**config.mk**
```make
export PLATFORM = ihp-sg13g2
export DESIGN_NAME = issue_alloc_unit
export DESIGN_NICKNAME = d
export VERILOG_FILES = /design/src/rtl/issue_alloc_unit.sv
export SDC_FILE = /design/constraint.sdc
export NUM_CORES = 1
export LEC_CHECK = 0
export BUFFER_PORTS_ARGS = -buffer_cell sg13g2_buf_4
export CAP_MARGIN = 40
export CORE_MARGIN = 20
export CORE_UTILIZATION = 45
export DETAILED_ROUTE_END_ITERATION = 8
export HOLD_SLACK_MARGIN = 0.02
export PLACE_DENSITY = 0.7
export SLEW_MARGIN = 20
export SYNTH_ARGS = -nofsm -noshare
export SYNTH_HDL_FRONTEND = slang
export SYNTH_SLANG_ARGS = --single-unit
```
**constraint.sdc**
```tcl
create_clock -name clk -period 1.39 [get_ports clk]
set_clock_uncertainty 0.15 [all_clocks]
set_input_delay 0.139 -clock clk [delete_from_list [all_inputs] [get_ports clk]]
set_output_delay 0.139 -clock clk [all_outputs]
set_load 0.02 [all_outputs]
```
**src/rtl/issue_alloc_unit.sv**
```systemverilog
// Tomasulo issue/allocation stage: picks RS/LSQ and ROB slots, owns ROB/LSQ pointers.
// Optional stall/issue statistics counters are enabled with ISSUE_STALL_STATS_EN.
module issue_alloc_unit #(
   parameter int ROB_DEPTH = 8,
   parameter int N_ADD     = 3,
   parameter int N_MUL     = 2,
   parameter int LSQ_DEPTH = 6,
   localparam int RSW      = $clog2(LSQ_DEPTH + N_ADD + N_MUL + 1),
   localparam int ROB_W    = $clog2(ROB_DEPTH),
   localparam int LSQ_W    = $clog2(LSQ_DEPTH)
) (
   input  logic             clk,
   input  logic             rst_n,
   input  logic             start,
   input  logic             issue_valid,
   input  logic [2:0]       issue_op,
   input  logic [N_ADD-1:0] add_busy,
   input  logic [N_MUL-1:0] mul_busy,
   input  logic             rob_commit,
   input  logic             lsq_release,
   input  logic             flush,
   output logic             issue_ready,
   output logic [ROB_W-1:0] rob_idx,
   output logic [RSW-1:0]   rs_idx,
   output logic             struct_haz,
   output logic [1:0]       haz_cause,
   output logic             illegal_op,
   output logic [ROB_W:0]   rob_count,
   output logic [LSQ_W:0]   lsq_count
`ifdef ISSUE_STALL_STATS_EN
   ,
   output logic [31:0]      stall_rob_cnt,
   output logic [31:0]      stall_rs_cnt,
   output logic [31:0]      stall_lsq_cnt,
   output logic [31:0]      issue_cnt
`endif
);

   localparam int ADD_BASE = LSQ_DEPTH;
   localparam int MUL_BASE = LSQ_DEPTH + N_ADD;
   localparam int NONE_IDX = LSQ_DEPTH + N_ADD + N_MUL;

   localparam logic [RSW-1:0]   RS_NONE  = RSW'(NONE_IDX);
   localparam logic [ROB_W:0]   ROB_FULL = (ROB_W + 1)'(ROB_DEPTH);
   localparam logic [LSQ_W:0]   LSQ_FULL = (LSQ_W + 1)'(LSQ_DEPTH);
   localparam logic [LSQ_W-1:0] LSQ_LAST = LSQ_W'(LSQ_DEPTH - 1);

   localparam logic [1:0] CAUSE_NONE = 2'd0;
   localparam logic [1:0] CAUSE_ROB  = 2'd1;
   localparam logic [1:0] CAUSE_RS   = 2'd2;
   localparam logic [1:0] CAUSE_LSQ  = 2'd3;

   logic [ROB_W-1:0] rob_head_reg, rob_head_next;
   logic [ROB_W-1:0] rob_tail_reg, rob_tail_next;
   logic [ROB_W:0]   rob_count_reg, rob_count_next;
   logic [LSQ_W-1:0] lsq_tail_reg, lsq_tail_next;
   logic [LSQ_W:0]   lsq_count_reg, lsq_count_next;

   logic             op_add, op_mul, op_mem, op_ill;
   logic             rob_full, lsq_full;
   logic             add_any_free, mul_any_free;
   logic [RSW-1:0]   add_sel, mul_sel;
   logic [1:0]       cause;
   logic             hazard;
   logic             fire, fire_mem, do_commit, do_release;

   assign op_add = (issue_op == 3'd0) || (issue_op == 3'd1);
   assign op_mul = (issue_op == 3'd2) || (issue_op == 3'd3);
   assign op_mem = (issue_op == 3'd4) || (issue_op == 3'd5);
   assign op_ill = issue_op[2] & issue_op[1];

   assign rob_full     = (rob_count_reg == ROB_FULL);
   assign lsq_full     = (lsq_count_reg == LSQ_FULL);
   assign add_any_free = ~(&add_busy);
   assign mul_any_free = ~(&mul_busy);

   // Descending scan so the lowest-index free station wins.
   always_comb begin
      add_sel = RS_NONE;
      for (int i = N_ADD - 1; i >= 0; i--) begin
         if (!add_busy[i]) add_sel = RSW'(ADD_BASE + i);
      end
   end

   always_comb begin
      mul_sel = RS_NONE;
      for (int i = N_MUL - 1; i >= 0; i--) begin
         if (!mul_busy[i]) mul_sel = RSW'(MUL_BASE + i);
      end
   end

   // ROB-full outranks class-full; with no instruction only the ROB is checked.
   always_comb begin
      cause = CAUSE_NONE;
      if (rob_full) begin
         cause = CAUSE_ROB;
      end else if (issue_valid) begin
         if (op_add && !add_any_free)      cause = CAUSE_RS;
         else if (op_mul && !mul_any_free) cause = CAUSE_RS;
         else if (op_mem && lsq_full)      cause = CAUSE_LSQ;
      end
   end

   assign hazard = (cause != CAUSE_NONE);

   always_comb begin
      issue_ready = start & ~flush & ~hazard;
      struct_haz  = start & issue_valid & hazard;
      haz_cause   = (start && issue_valid) ? cause : CAUSE_NONE;
      illegal_op  = issue_valid & op_ill;
      rs_idx      = RS_NONE;
      if (start && issue_valid && !hazard) begin
         if (op_add)      rs_idx = add_sel;
         else if (op_mul) rs_idx = mul_sel;
         else if (op_mem) rs_idx = RSW'(lsq_tail_reg);
      end
   end

   assign fire       = issue_valid & issue_ready;
   assign fire_mem   = fire & op_mem;
   assign do_commit  = rob_commit & (rob_count_reg != '0);
   assign do_release = lsq_release & (lsq_count_reg != '0);

   always_comb begin
      rob_head_next  = rob_head_reg;
      rob_tail_next  = rob_tail_reg;
      rob_count_next = rob_count_reg;
      lsq_tail_next  = lsq_tail_reg;
      lsq_count_next = lsq_count_reg;
      if (!start || flush) begin
         rob_head_next  = '0;
         rob_tail_next  = '0;
         rob_count_next = '0;
         lsq_tail_next  = '0;
         lsq_count_next = '0;
      end else begin
         if (fire)      rob_tail_next = rob_tail_reg + ROB_W'(1);
         if (do_commit) rob_head_next = rob_head_reg + ROB_W'(1);
         case ({fire, do_commit})
            2'b10:   rob_count_next = rob_count_reg + (ROB_W + 1)'(1);
            2'b01:   rob_count_next = rob_count_reg - (ROB_W + 1)'(1);
            default: rob_count_next = rob_count_reg;
         endcase
         // LSQ depth need not be a power of two, so wrap explicitly.
         if (fire_mem) lsq_tail_next = (lsq_tail_reg == LSQ_LAST) ? '0 : lsq_tail_reg + LSQ_W'(1);
         case ({fire_mem, do_release})
            2'b10:   lsq_count_next = lsq_count_reg + (LSQ_W + 1)'(1);
            2'b01:   lsq_count_next = lsq_count_reg - (LSQ_W + 1)'(1);
            default: lsq_count_next = lsq_count_reg;
         endcase
      end
   end

   always_ff @(posedge clk or negedge rst_n) begin
      if (!rst_n) begin
         rob_head_reg  <= '0;
         rob_tail_reg  <= '0;
         rob_count_reg <= '0;
         lsq_tail_reg  <= '0;
         lsq_count_reg <= '0;
      end else begin
         rob_head_reg  <= rob_head_next;
         rob_tail_reg  <= rob_tail_next;
         rob_count_reg <= rob_count_next;
         lsq_tail_reg  <= lsq_tail_next;
         lsq_count_reg <= lsq_count_next;
      end
   end

   assign rob_idx   = rob_tail_reg;
   assign rob_count = rob_count_reg;
   assign lsq_count = lsq_count_reg;

`ifdef ISSUE_STALL_STATS_EN
   logic [31:0] stall_rob_reg, stall_rs_reg, stall_lsq_reg, issue_cnt_reg;

   // Statistics survive flush; only reset or start=0 clears them.
   always_ff @(posedge clk or negedge rst_n) begin
      if (!rst_n) begin
         stall_rob_reg <= '0;
         stall_rs_reg  <= '0;
         stall_lsq_reg <= '0;
         issue_cnt_reg <= '0;
      end else if (!start) begin
         stall_rob_reg <= '0;
         stall_rs_reg  <= '0;
         stall_lsq_reg <= '0;
         issue_cnt_reg <= '0;
      end else begin
         if (struct_haz && haz_cause == CAUSE_ROB && stall_rob_reg != '1)
            stall_rob_reg <= stall_rob_reg + 32'd1;
         if (struct_haz && haz_cause == CAUSE_RS && stall_rs_reg != '1)
            stall_rs_reg <= stall_rs_reg + 32'd1;
         if (struct_haz && haz_cause == CAUSE_LSQ && stall_lsq_reg != '1)
            stall_lsq_reg <= stall_lsq_reg + 32'd1;
         if (fire && issue_cnt_reg != '1)
            issue_cnt_reg <= issue_cnt_reg + 32'd1;
      end
   end

   assign stall_rob_cnt = stall_rob_reg;
   assign stall_rs_cnt  = stall_rs_reg;
   assign stall_lsq_cnt = stall_lsq_reg;
   assign issue_cnt     = issue_cnt_reg;
`endif

endmodule
```
======== Word-level counts from Yosys, hierarchy flattened ========
Index checks and enable logic that the tools add are counted.
operators by class
  reduce and logical (&&, ||, !) cells .... 21
  mux-type cells .......................... 24
  bitwise operators ....................... 12
  $lt $le $gt $ge ......................... 0
  divide/modulo/power cells ............... 0
  multipliers ............................. 0
  equality and inequality tests ........... 12
  $add $sub $neg .......................... 6
  shifts and indexed selects .............. 0
operators by type and width
  cell                   number
  $mux W4                9
  $pmux W4 S2            2
  $mux W3                5
  $mux W2                7
  $and A1 B1 Y1          10
  $eq A3 B3 Y1 const B   3
  $add A4 B1 Y4 const B  2
  $reduce_bool A4 Y1     2
  $sub A4 B1 Y4 const B  2
  $add A3 B1 Y3 const B  2
  $eq A3 B2 Y1 const B   2
  $reduce_bool A2 Y1     3
  $reduce_bool A3 Y1     2
  $logic_and A1 B1 Y1    5
  $eq A2 B1 Y1 const B   2
  $eq A2 B2 Y1 const B   2
  $eq A4 B3 Y1 const B   1
  $eq A4 B4 Y1 const B   1
  $logic_or A1 B1 Y1     4
  $eq A3 B1 Y1 const B   1
  $logic_not A3 Y1       1
  $reduce_and A3 Y1      1
  $logic_not A1 Y1       2
  $not A1 Y1             2
  2 further kinds        2
word-level totals
  memory bits (read-only) ................. 0
  memories kept ........................... 0
  input bits .............................. 15
  register bits ........................... 14
  bits in latches ......................... 0
  logic and storage cells ................. 79
  bits in writable memories ............... 0
  output and inout port bits .............. 20

======== Depth between registers and ports, before layout ========
Gate-level depths: netlist of run 1.
  depth in word-level cells ............... 16
  depth in mapped cells ................... 8
  depth with buffers taken out ............ 5

======== Worst setup path before layout of run 1 ========
No wires, ideal clock.
  path kind ............................... register to output
  from .................................... register rob_count_reg[1] (netlist: rob_count[1])
  to ...................................... output port rs_idx[2]
  data arrival time ....................... 1.228 ns
  stages on the path, launching flop included .. 7
  slack ................................... -0.127 ns
  required time ........................... 1.101 ns
  buffers on the path ..................... 1
  cell sequence ........................... dfrbpq_1 > nor2b_1 > a221oi_1 > and3_1 > buf_4 > nand2_2 > nor4_1
on the way
  word-level cells in the longest chain between the ends .. 6
ends and longest elaborated chain
  what                    line  text
  from (decl)             55    logic [ROB_W:0] rob_count_reg, rob_count_next;
  from (signal assigned)  164   rob_count_reg <= rob_count_next;
  $eq A4 B4 Y1            72    assign rob_full = (rob_count_reg == ROB_FULL);
  $mux W2                 95    if (rob_full) begin
  $reduce_bool A2 Y1      104   assign hazard = (cause != CAUSE_NONE);
  $logic_not A1 Y1        112   if (start && issue_valid && !hazard) begin
  $logic_and A1 B1 Y1     112
  $mux W4                 112
  to (decl)               24    output logic [RSW-1:0] rs_idx,
Every way passes these cells.

======== Worst setup path in the final report of run 1 ========
  from .................................... register rob_count_reg[3] (netlist: rob_count[3])
  to ...................................... output port rs_idx[3]
The elaborated chain is that of the path after synthesis.

==> impl_metrics.toml, run 1 <==
[run_status]
status = "finished, violations left"
violations = "setup timing"

[min_path]
worst_hold_startpoint = "rob_commit"
worst_hold_path_type = "primary input to flop"
min_to = "rob_count[0]$_DFFE_PN0P_"
min_path_cells = 5

[placed_design]
place.gp.congestion = 0.516
placedCellCount = 190
dpl.hpwl_mm = 3.65
io_buffers = 33
postPlaceCellArea_mm2 = 0.00255

[global_routing]
grt_start_max_net_pins = 9
globalRouteOverflowTotal = 0
grt_pass1_vias = 1213
groute.usage.overall_pct = 5.64
grt_antenna_before_repair = 0
grt_pass1_wl_mm = 7.21

[worst_setup_path]
critical_path_class = "flop to output port"
path_max_fanout = 3
worstRegToRegCells = 7
arrival_ns = 1.17
endpoint_kind = "output port"
crit_required_ns = 1.10
startpoint = "rob_count[3]$_DFFE_PN0P_"
ff2ff_setup_slack_ns = 0.04
cp-start-kind = "flop"
worstReg2RegStart = "rob_count[3]$_DFFE_PN0P_"
rr_endpoint = "rob_count[1]$_DFFE_PN0P_"

[pwr]
ir_worst_vdd_v = 0.00197
power_uw = 806
p_leak_nw = 93.2
power_density_mw_per_mm2 = 291

[clock_tree]
cts_sinks = 14
cts-htree-levels = 1
clockBufferDepth = 2
numCtsBuffers = 3
clk-insertion-delay-late_ns = 0.19
cts_tree = "built"
clkTransAtPathRegs_ns = 0.07
cts-root-buf = "buf_2"

[floorplanning]
start_util_pct = 49.8
fp-row-count = 16
die_w_um = 106
die_y_um = 106
core_mm2 = 0.00398
pin_count = 35
dieArea_mm2 = 0.0113
num_tap_cells = 0

[sta]
finalSetupViolations = 5
slew_viol_final = 0
worst_slack_ns = -0.0680
rsz0062_at_grt = "yes"
min_period_ns = 1.46
slew_headroom_pct = 90.7
period_share_pct = 105
worst_pin_slew_ns = 0.232
drv_fanout = 0
fmax_mhz = 686
final-hold-violation-count = 0

[cells_and_area]
final_layout_size_suffix_gt1_share_pct = 28.1
fin_nets = 226
final_area_mm2 = 0.00277
area_growth_pct = 39.8
fin_cells = 210
num_antenna_cells = 0

[synth]
synth-warning-count = 1
syn-num-nets = 157
synth-seq-cells = 14
synth_area_mm2 = 0.00198
synth_cell_type_count = 32
ys_seq_area_share_pct = 34.6
syn_inst = 142
avgSynthCellArea_um2 = 13.9

[routing]
via_per_inst = 5.83
drt_pre_antenna_iters = 4
routedWlPerCell_um = 21.7
drtIter0Drc = 116
routed-via-count = 1225
ant_nets = 0
wirelength_mm = 4.56
drc = 0

[job]
drv_cap = 0
-- area by class of cell --
cell class                 instances  area [µm²]
clock buffer                       4        34.5
fill                             210        1210
inverter                           7        38.1
multi-input combinational        117        1220
sequential                        14         697
timing repair buffer              68         773
-- cells by family after synthesis --
group                  Yosys count  synth area share [%]
AND/OR/NAND/NOR                 84                  40.5
AO/OA/AOI/OAI                   24                  12.6
flip-flops                      14                  34.6
buffers and inverters           11                  4.95
XOR/XNOR                         5                  3.67
multiplexers                     4                  3.67
-- report_power, final --
part | total, mW | internal, mW | switching (mW)
Sequential | 0.546 | 0.543 | 0.00239
Combinational | 0.122 | 0.0599 | 0.0624
Clock | 0.139 | 0.0516 | 0.0870
-- cell usage in the layout, fill, tap and decap left out --
cell           instances
nand2b_1               8
nor2b_1                3
and2_1                 6
nand4_1                5
buf_2                  6
dfrbpq_2               6
nor4_1                 2
and3_2                 1
or4_1                  1
nand2_2                1
nand3b_1               3
a221oi_1               4
buf_1                 31
buf_4                 32
dfrbpq_1               8
a21oi_2                2
nand2_1               10
xor2_1                 1
a21oi_1                8
or3_1                  5
and2_2                 1
mux2_1                 4
nor2_1                15
o21ai_1                8
inv_1                  7
nand3_1                5
nor2b_2                2
and3_1                 3
nor4_2                 2
dlygate4sd3_1          1
or2_1                  2
buf_8                  2
or3_2                  1
nor2_2                 3
a22oi_1                2
xnor2_1                4
nor3_1                 5
-- worst max-delay path by stage --
stage                                     to  cells past startpoint
finish                             rs_idx[3]                      6
global route                       rs_idx[0]                      6
CTS                                rs_idx[3]                      6
detailed placement               issue_ready                      8
global placement    rob_count[1]$_DFFE_PN0P_                      7
floorplan                          rs_idx[0]                      6
-- worst max-delay path, cell delays in order, from the launching register on --
cell and delay [ns]:
dfrbpq_2 0.20, nor2b_2 0.09, a221oi_1 0.18, and3_2 0.21, nand2_2 0.06, or3_2 0.18
buf_8 0.09
-- metal layers --
| layer | share of wire [%] | vias to the layer above | routed length (µm) | track usage, % |
|---|---|---|---|---|
| Metal2 | 55 | 549 | 2490 | 14.4 |
| Metal3 | 43 | 29 | 1970 | 8.85 |
| Metal4 | 2.3 | 0 | 103 | 0 |
| Metal1 | - | 647 | - | - |
| Metal5 | 0 | - | 0 | 0 |
-- synthesized netlist by cell type (all sizes together) --
cell type  count  share of area (%)
a21oi         10                4.9
and2           7                3.2
nand3b         3                1.9
o21ai          8                3.7
a22oi          2                1.1
inv            7                1.9
buf            4                3.0
nand3          5                2.3
dfrbpq        14                 35
and3           4                2.6
nand4          5                2.7
or4            1               0.73
or2            2               0.92
a221oi         4                2.9
nand2b         8                3.7
xnor2          4                2.9
nand2         11                4.2
or3            6                3.9
nor2b          5                2.5
nor3           5                2.3
mux2           4                3.7
nor2          18                6.8
nor4           4                2.7
xor2           1               0.73
-- timing repair --
item,4_1_cts,5_1_grt
pin swaps,7,7
gates resized for setup,8,4
hold endpoints to repair,6,0
setup buffers,6,10
hold buffers,1,0
setup endpoints to repair,7,16
-- per-stage QoR --
stage | hold slack (ns) | util [%] | worst slack, ns | setup TNS (ns)
4_1_cts | 0.122 | 67.2 | -0.0571 | -0.131
2_1_floorplan | 0.0860 | - | 0.00329 | 0
6_report | 0.134 | 69.6 | -0.0680 | -0.182
3_3_place_gp | 0.156 | 64.2 | 0.0651 | 0
5_1_grt | 0.143 | 69.6 | -0.148 | -0.923
3_5_place_dp | 0.168 | 64.2 | 0.0610 | 0
Power figures use the tool's default switching activity.
==> run 2: changes to the inputs <==
Clock period 1.39 ns to 1.8 ns, I/O delays scaled along.
==> impl_metrics.toml, run 2 (synthesis results as in run 1) <==
[run_status]
status = "finished, final reports clean"

[worst_setup_path]
path_cells = "nor2b_1, a221oi_1, and3_2, nand2_2, nor4_1, buf_4"
worstReg2RegStart = "rob_count[3]$_DFFE_PN0P_"
startpoint = "rob_count[3]$_DFFE_PN0P_"
crit_required_ns = 1.47
arrival_ns = 1.32
slowest_delay_ns = 0.25
crit_buf_inv = 1
critical_path_class = "flop to output port"
critPathTopFamily = "simple AND/OR/NAND/NOR gates"
path_max_fanout = 6
cp-start-kind = "flop"
slowest_stage = "dfrbpq_1"
endpoint_kind = "output port"

[global_routing]
globalRouteOverflowTotal = 0
groute.usage.overall_pct = 5.52
grt_start_max_net_pins = 9
grt_pass1_wl_mm = 6.91
grt_pass1_vias = 1125
grt_antenna_before_repair = 0

[clock_tree]
cts-htree-levels = 1
cts_sinks = 14
numCtsBuffers = 3
clkTransAtPathRegs_ns = 0.08
clk-insertion-delay-late_ns = 0.17
clockBufferDepth = 2
cts_tree = "built"
cts-root-buf = "buf_2"

[floorplanning]
die_w_um = 106
pin_count = 35
core_mm2 = 0.00398
fp-row-count = 16
num_tap_cells = 0
start_util_pct = 49.8
die_y_um = 106
dieArea_mm2 = 0.0113

[routing]
via_per_inst = 6.18
drtIter0Drc = 132
routedWlPerCell_um = 22.7
wirelength_mm = 4.20
dr_wl_metal3_mm = 1.79
drt_pre_antenna_iters = 4
drc = 0
ant_nets = 0
metal2_length_mm = 2.30
dr_wl_metal4_um = 108
routed-via-count = 1144

[sta]
tns_ns = 0
fmax_mhz = 605
drv_fanout = 0
final-hold-violation-count = 0
rsz0062_at_grt = "no"
slew_headroom_pct = 90.9
slew_viol_final = 0
worst_pin_slew_ns = 0.229
min_period_ns = 1.65
finalSetupViolations = 0
period_share_pct = 91.8

[cells_and_area]
area_growth_pct = 26.6
fin_nets = 202
final_common_cell = "buf_4"
final_layout_size_suffix_gt1_share_pct = 23.2
final_cell_mix = "buf_4, nor2_1, dfrbpq_1"
num_antenna_cells = 0

[pwr]
p_leak_nw = 109
power_density_mw_per_mm2 = 240
ir_worst_vdd_v = 0.00313
power_uw = 602

[placed_design]
io_buffers = 33
dpl.hpwl_mm = 3.46
place.gp.congestion = 0.484

[job]
drv_cap = 0

[min_path]
worst_hold_path_type = "primary input to async pin"
==> run 2: changes by cell type in the layout (fill, tap and decap cells not counted), moves of 2 or more <==
cell	change
buf_1	-20
buf_2	-3
buf_8	-2
dfrbpq_1	+6
dfrbpq_2	-6
nor2_1	+2
nor2_2	-2
==> run 2: timing repair <==
item | CTS | global route
setup buffers | 0 | 2
resized for setup | 0 | 1
endpoints found under the setup margin | 0 | 3
hold endpoints to repair | 0 | 0
hold buffers | 0 | 0
==> run 2: power breakdown <==
group,internal [mW],switching [mW]
clock,0.0336,0.0613
combinational,0.0402,0.0449
sequential,0.419,0.00204
total,0.493,0.108
==> run 2: final cells by class <==
| type | instances | area, µm² |
|---|---|---|
| fill | 207 | 1470 |
| multi-input combinational | 117 | 1200 |
| sequential | 14 | 686 |
| timing repair buffer | 44 | 559 |
| inverter | 7 | 38.1 |
| clock buffer | 3 | 27.2 |
==> run 2: routing by layer <==
metal	vias up	track usage [%]	part of all wire, %
Metal4	0	0	2.6
Metal2	521	14.5	55
Metal5	-	0	0
Metal1	599	-	-
Metal3	24	8.36	43
==> run 2: worst paths after layout <==
check | endpoint | slack, ns | cells after the start
max | rs_idx[2] | 0.15 | 6
min | lsq_count[3]$_DFFE_PN0P_ | 0.06 | 1
max reg2reg | rob_idx[2]$_DFFE_PN0P_ | 0.37 | 6
min reg2reg | rob_idx[2]$_DFFE_PN0P_ | 0.18 | 2
max in group asynchronous | rob_count[3]$_DFFE_PN0P_ | 1.15 | 2
min in group clk | lsq_tail_reg[1]$_DFFE_PN0P_ | 0.11 | 3
==> run 2: metrics by stage <==
stage               setup WS [ns]  hold WS (ns)  instances  utilization, %  cell area [µm²]
finish                      0.147        0.0566        185            63.0             2510
global route               0.0223        0.0424        185            63.0             2510
CTS                        0.0118        0.0526        183            62.6             2490
detailed placement          0.226         0.161        180            62.0             2460
global placement            0.218         0.155        180            62.0             2460
floorplan                   0.242         0.127        142               -             1980
==> run 2: worst register-to-register path, delay by kind of cell (launching register included) <==
family	cells	stage delay (ns)
AO/OA/AOI/OAI	2	0.27
buffers and inverters	1	0.12
flip-flops	1	0.25
AND/OR/NAND/NOR	3	0.52
==> run 3: changes to the inputs <==
Settings changed: CORE_AREA set to 20 20 83 86, CORE_MARGIN 20 to not set, CORE_UTILIZATION 45 to not set, DIE_AREA set to 0 0 103 106, PLACE_DENSITY 0.7 to 0.78.
==> impl_metrics.toml, run 3 (synthesis results as in run 1) <==
[global_routing]
grt_use_metal3_pct = 7.87
grt-busiest-layer = "Metal2"
grt_start_max_net_pins = 9
use_metal2_pct = 17.3
globalRouteOverflowTotal = 0
groute.usage.overall_pct = 5.98
use_metal4_pct = 0.230
grt_pass1_wl_mm = 7.34
grt_antenna_before_repair = 0
grt_pass1_vias = 1171

[sta]
finalSetupViolations = 0
drv_fanout = 0
slew_viol_final = 0
whs_ns = 0.0581
tns_ns = 0
rsz0062_at_grt = "no"
period_share_pct = 91.5
final-hold-violation-count = 0
fmax_mhz = 607
worst_pin_slew_ns = 0.250
min_period_ns = 1.65
slew_headroom_pct = 90.0

[routing]
dr_wl_metal3_mm = 1.80
dr_wl_metal4_um = 156
metal2_length_mm = 2.53
via_per_inst = 6.15
drt_pre_antenna_iters = 4
routed-via-count = 1157
drtIter0Drc = 142
routedWlPerCell_um = 23.8
drc = 0
ant_nets = 0
wirelength_mm = 4.48

[placed_design]
placedCellCount = 180
dpl.hpwl_mm = 3.65
io_buffers = 33
place.gp.congestion = 0.520

[pwr]
power_uw = 603
p_leak_nw = 93.3
ir_worst_vdd_v = 0.00339
power_density_mw_per_mm2 = 238

[clock_tree]
cts-root-buf = "buf_2"
clk-insertion-delay-late_ns = 0.18
clockBufferDepth = 2
numCtsBuffers = 3
cts-htree-levels = 1
cts_tree = "built"
ctsHoldBuffers = 0
cts_sinks = 14
clkTransAtPathRegs_ns = 0.08

[min_path]
worst_hold_path_type = "primary input to async pin"

[worst_setup_path]
crit_required_ns = 1.47
endpoint_kind = "output port"
slowest_delay_ns = 0.24
ff2ff_setup_slack_ns = 0.34
worstReg2RegStart = "rob_count[0]$_DFFE_PN0P_"
startpoint = "rob_count[0]$_DFFE_PN0P_"
rr_endpoint = "lsq_count[1]$_DFFE_PN0P_"
path_max_fanout = 5
worstRegToRegCells = 5
critical_path_class = "flop to output port"
cp-start-kind = "flop"
slowest_stage = "dfrbpq_1"
arrival_ns = 1.32
path_cells = "nor2_1, a221oi_1, and3_2, nand2_2, nor4_1, buf_4"

[floorplanning]
start_util_pct = 52.5
die_y_um = 106
fp-row-count = 16
core_mm2 = 0.00377
die_w_um = 103
dieArea_mm2 = 0.0109
num_tap_cells = 0
pin_count = 35

[cells_and_area]
fin_nets = 205
post-route-util_pct = 67.2
final_common_cell = "buf_4"
fin_cells = 188
num_antenna_cells = 0
final_layout_size_suffix_gt1_share_pct = 23.4
final_cell_mix = "buf_4, nor2_1, dfrbpq_1"
area_growth_pct = 28.0

[job]
drv_cap = 0

[run_status]
status = "finished, final reports clean"
[run 3: worst max-delay path by stage]
stage	to	slack, ns	cells after the start
after floorplan	rs_idx[2]	0.24	6
after global placement	rs_idx[2]	0.25	7
after detailed placement	rs_idx[2]	0.22	7
after CTS	rs_idx[2]	0.02	6
after global routing	rs_idx[2]	0.03	6
final	rs_idx[2]	0.15	6
[run 3: where the power goes]
group          total, mW  internal [mW]  switching, mW
Sequential         0.422          0.419        0.00221
Combinational     0.0863         0.0406         0.0456
Clock             0.0952         0.0337         0.0615
[run 3: layer usage]
layer   share of wire (%)  vias up
Metal4                3.5        0
Metal2                 56      520
Metal5                  0        -
Metal3                 40       32
Metal1                  -      605
[run 3: what timing repair did]
item | 4_1_cts | 5_1_grt
endpoints found under the setup margin | 0 | 5
setup buffers | 0 | 5
resized for setup | 0 | 1
[run 3: stage by stage]
stage	setup slack, ns	cell area [µm²]
floorplan	0.242	1980
global placement	0.246	2460
detailed placement	0.219	2460
CTS	0.0155	2490
global route	0.0312	2530
finish	0.153	2530
[run 3: cell type report]
type,count,area [µm²]
Clock buffer,3,27.2
Fill cell,197,1240
Multi-Input combinational cell,117,1200
Inverter,7,38.1
Sequential cell,14,686
Timing Repair Buffer,47,588
[run 3: critical path: cells and delay by family (launching register included)]
family          cells  cell delay, ns
compound gates      1            0.22
simple gates        4            0.53
buf+inv             1            0.15
flops               1            0.24
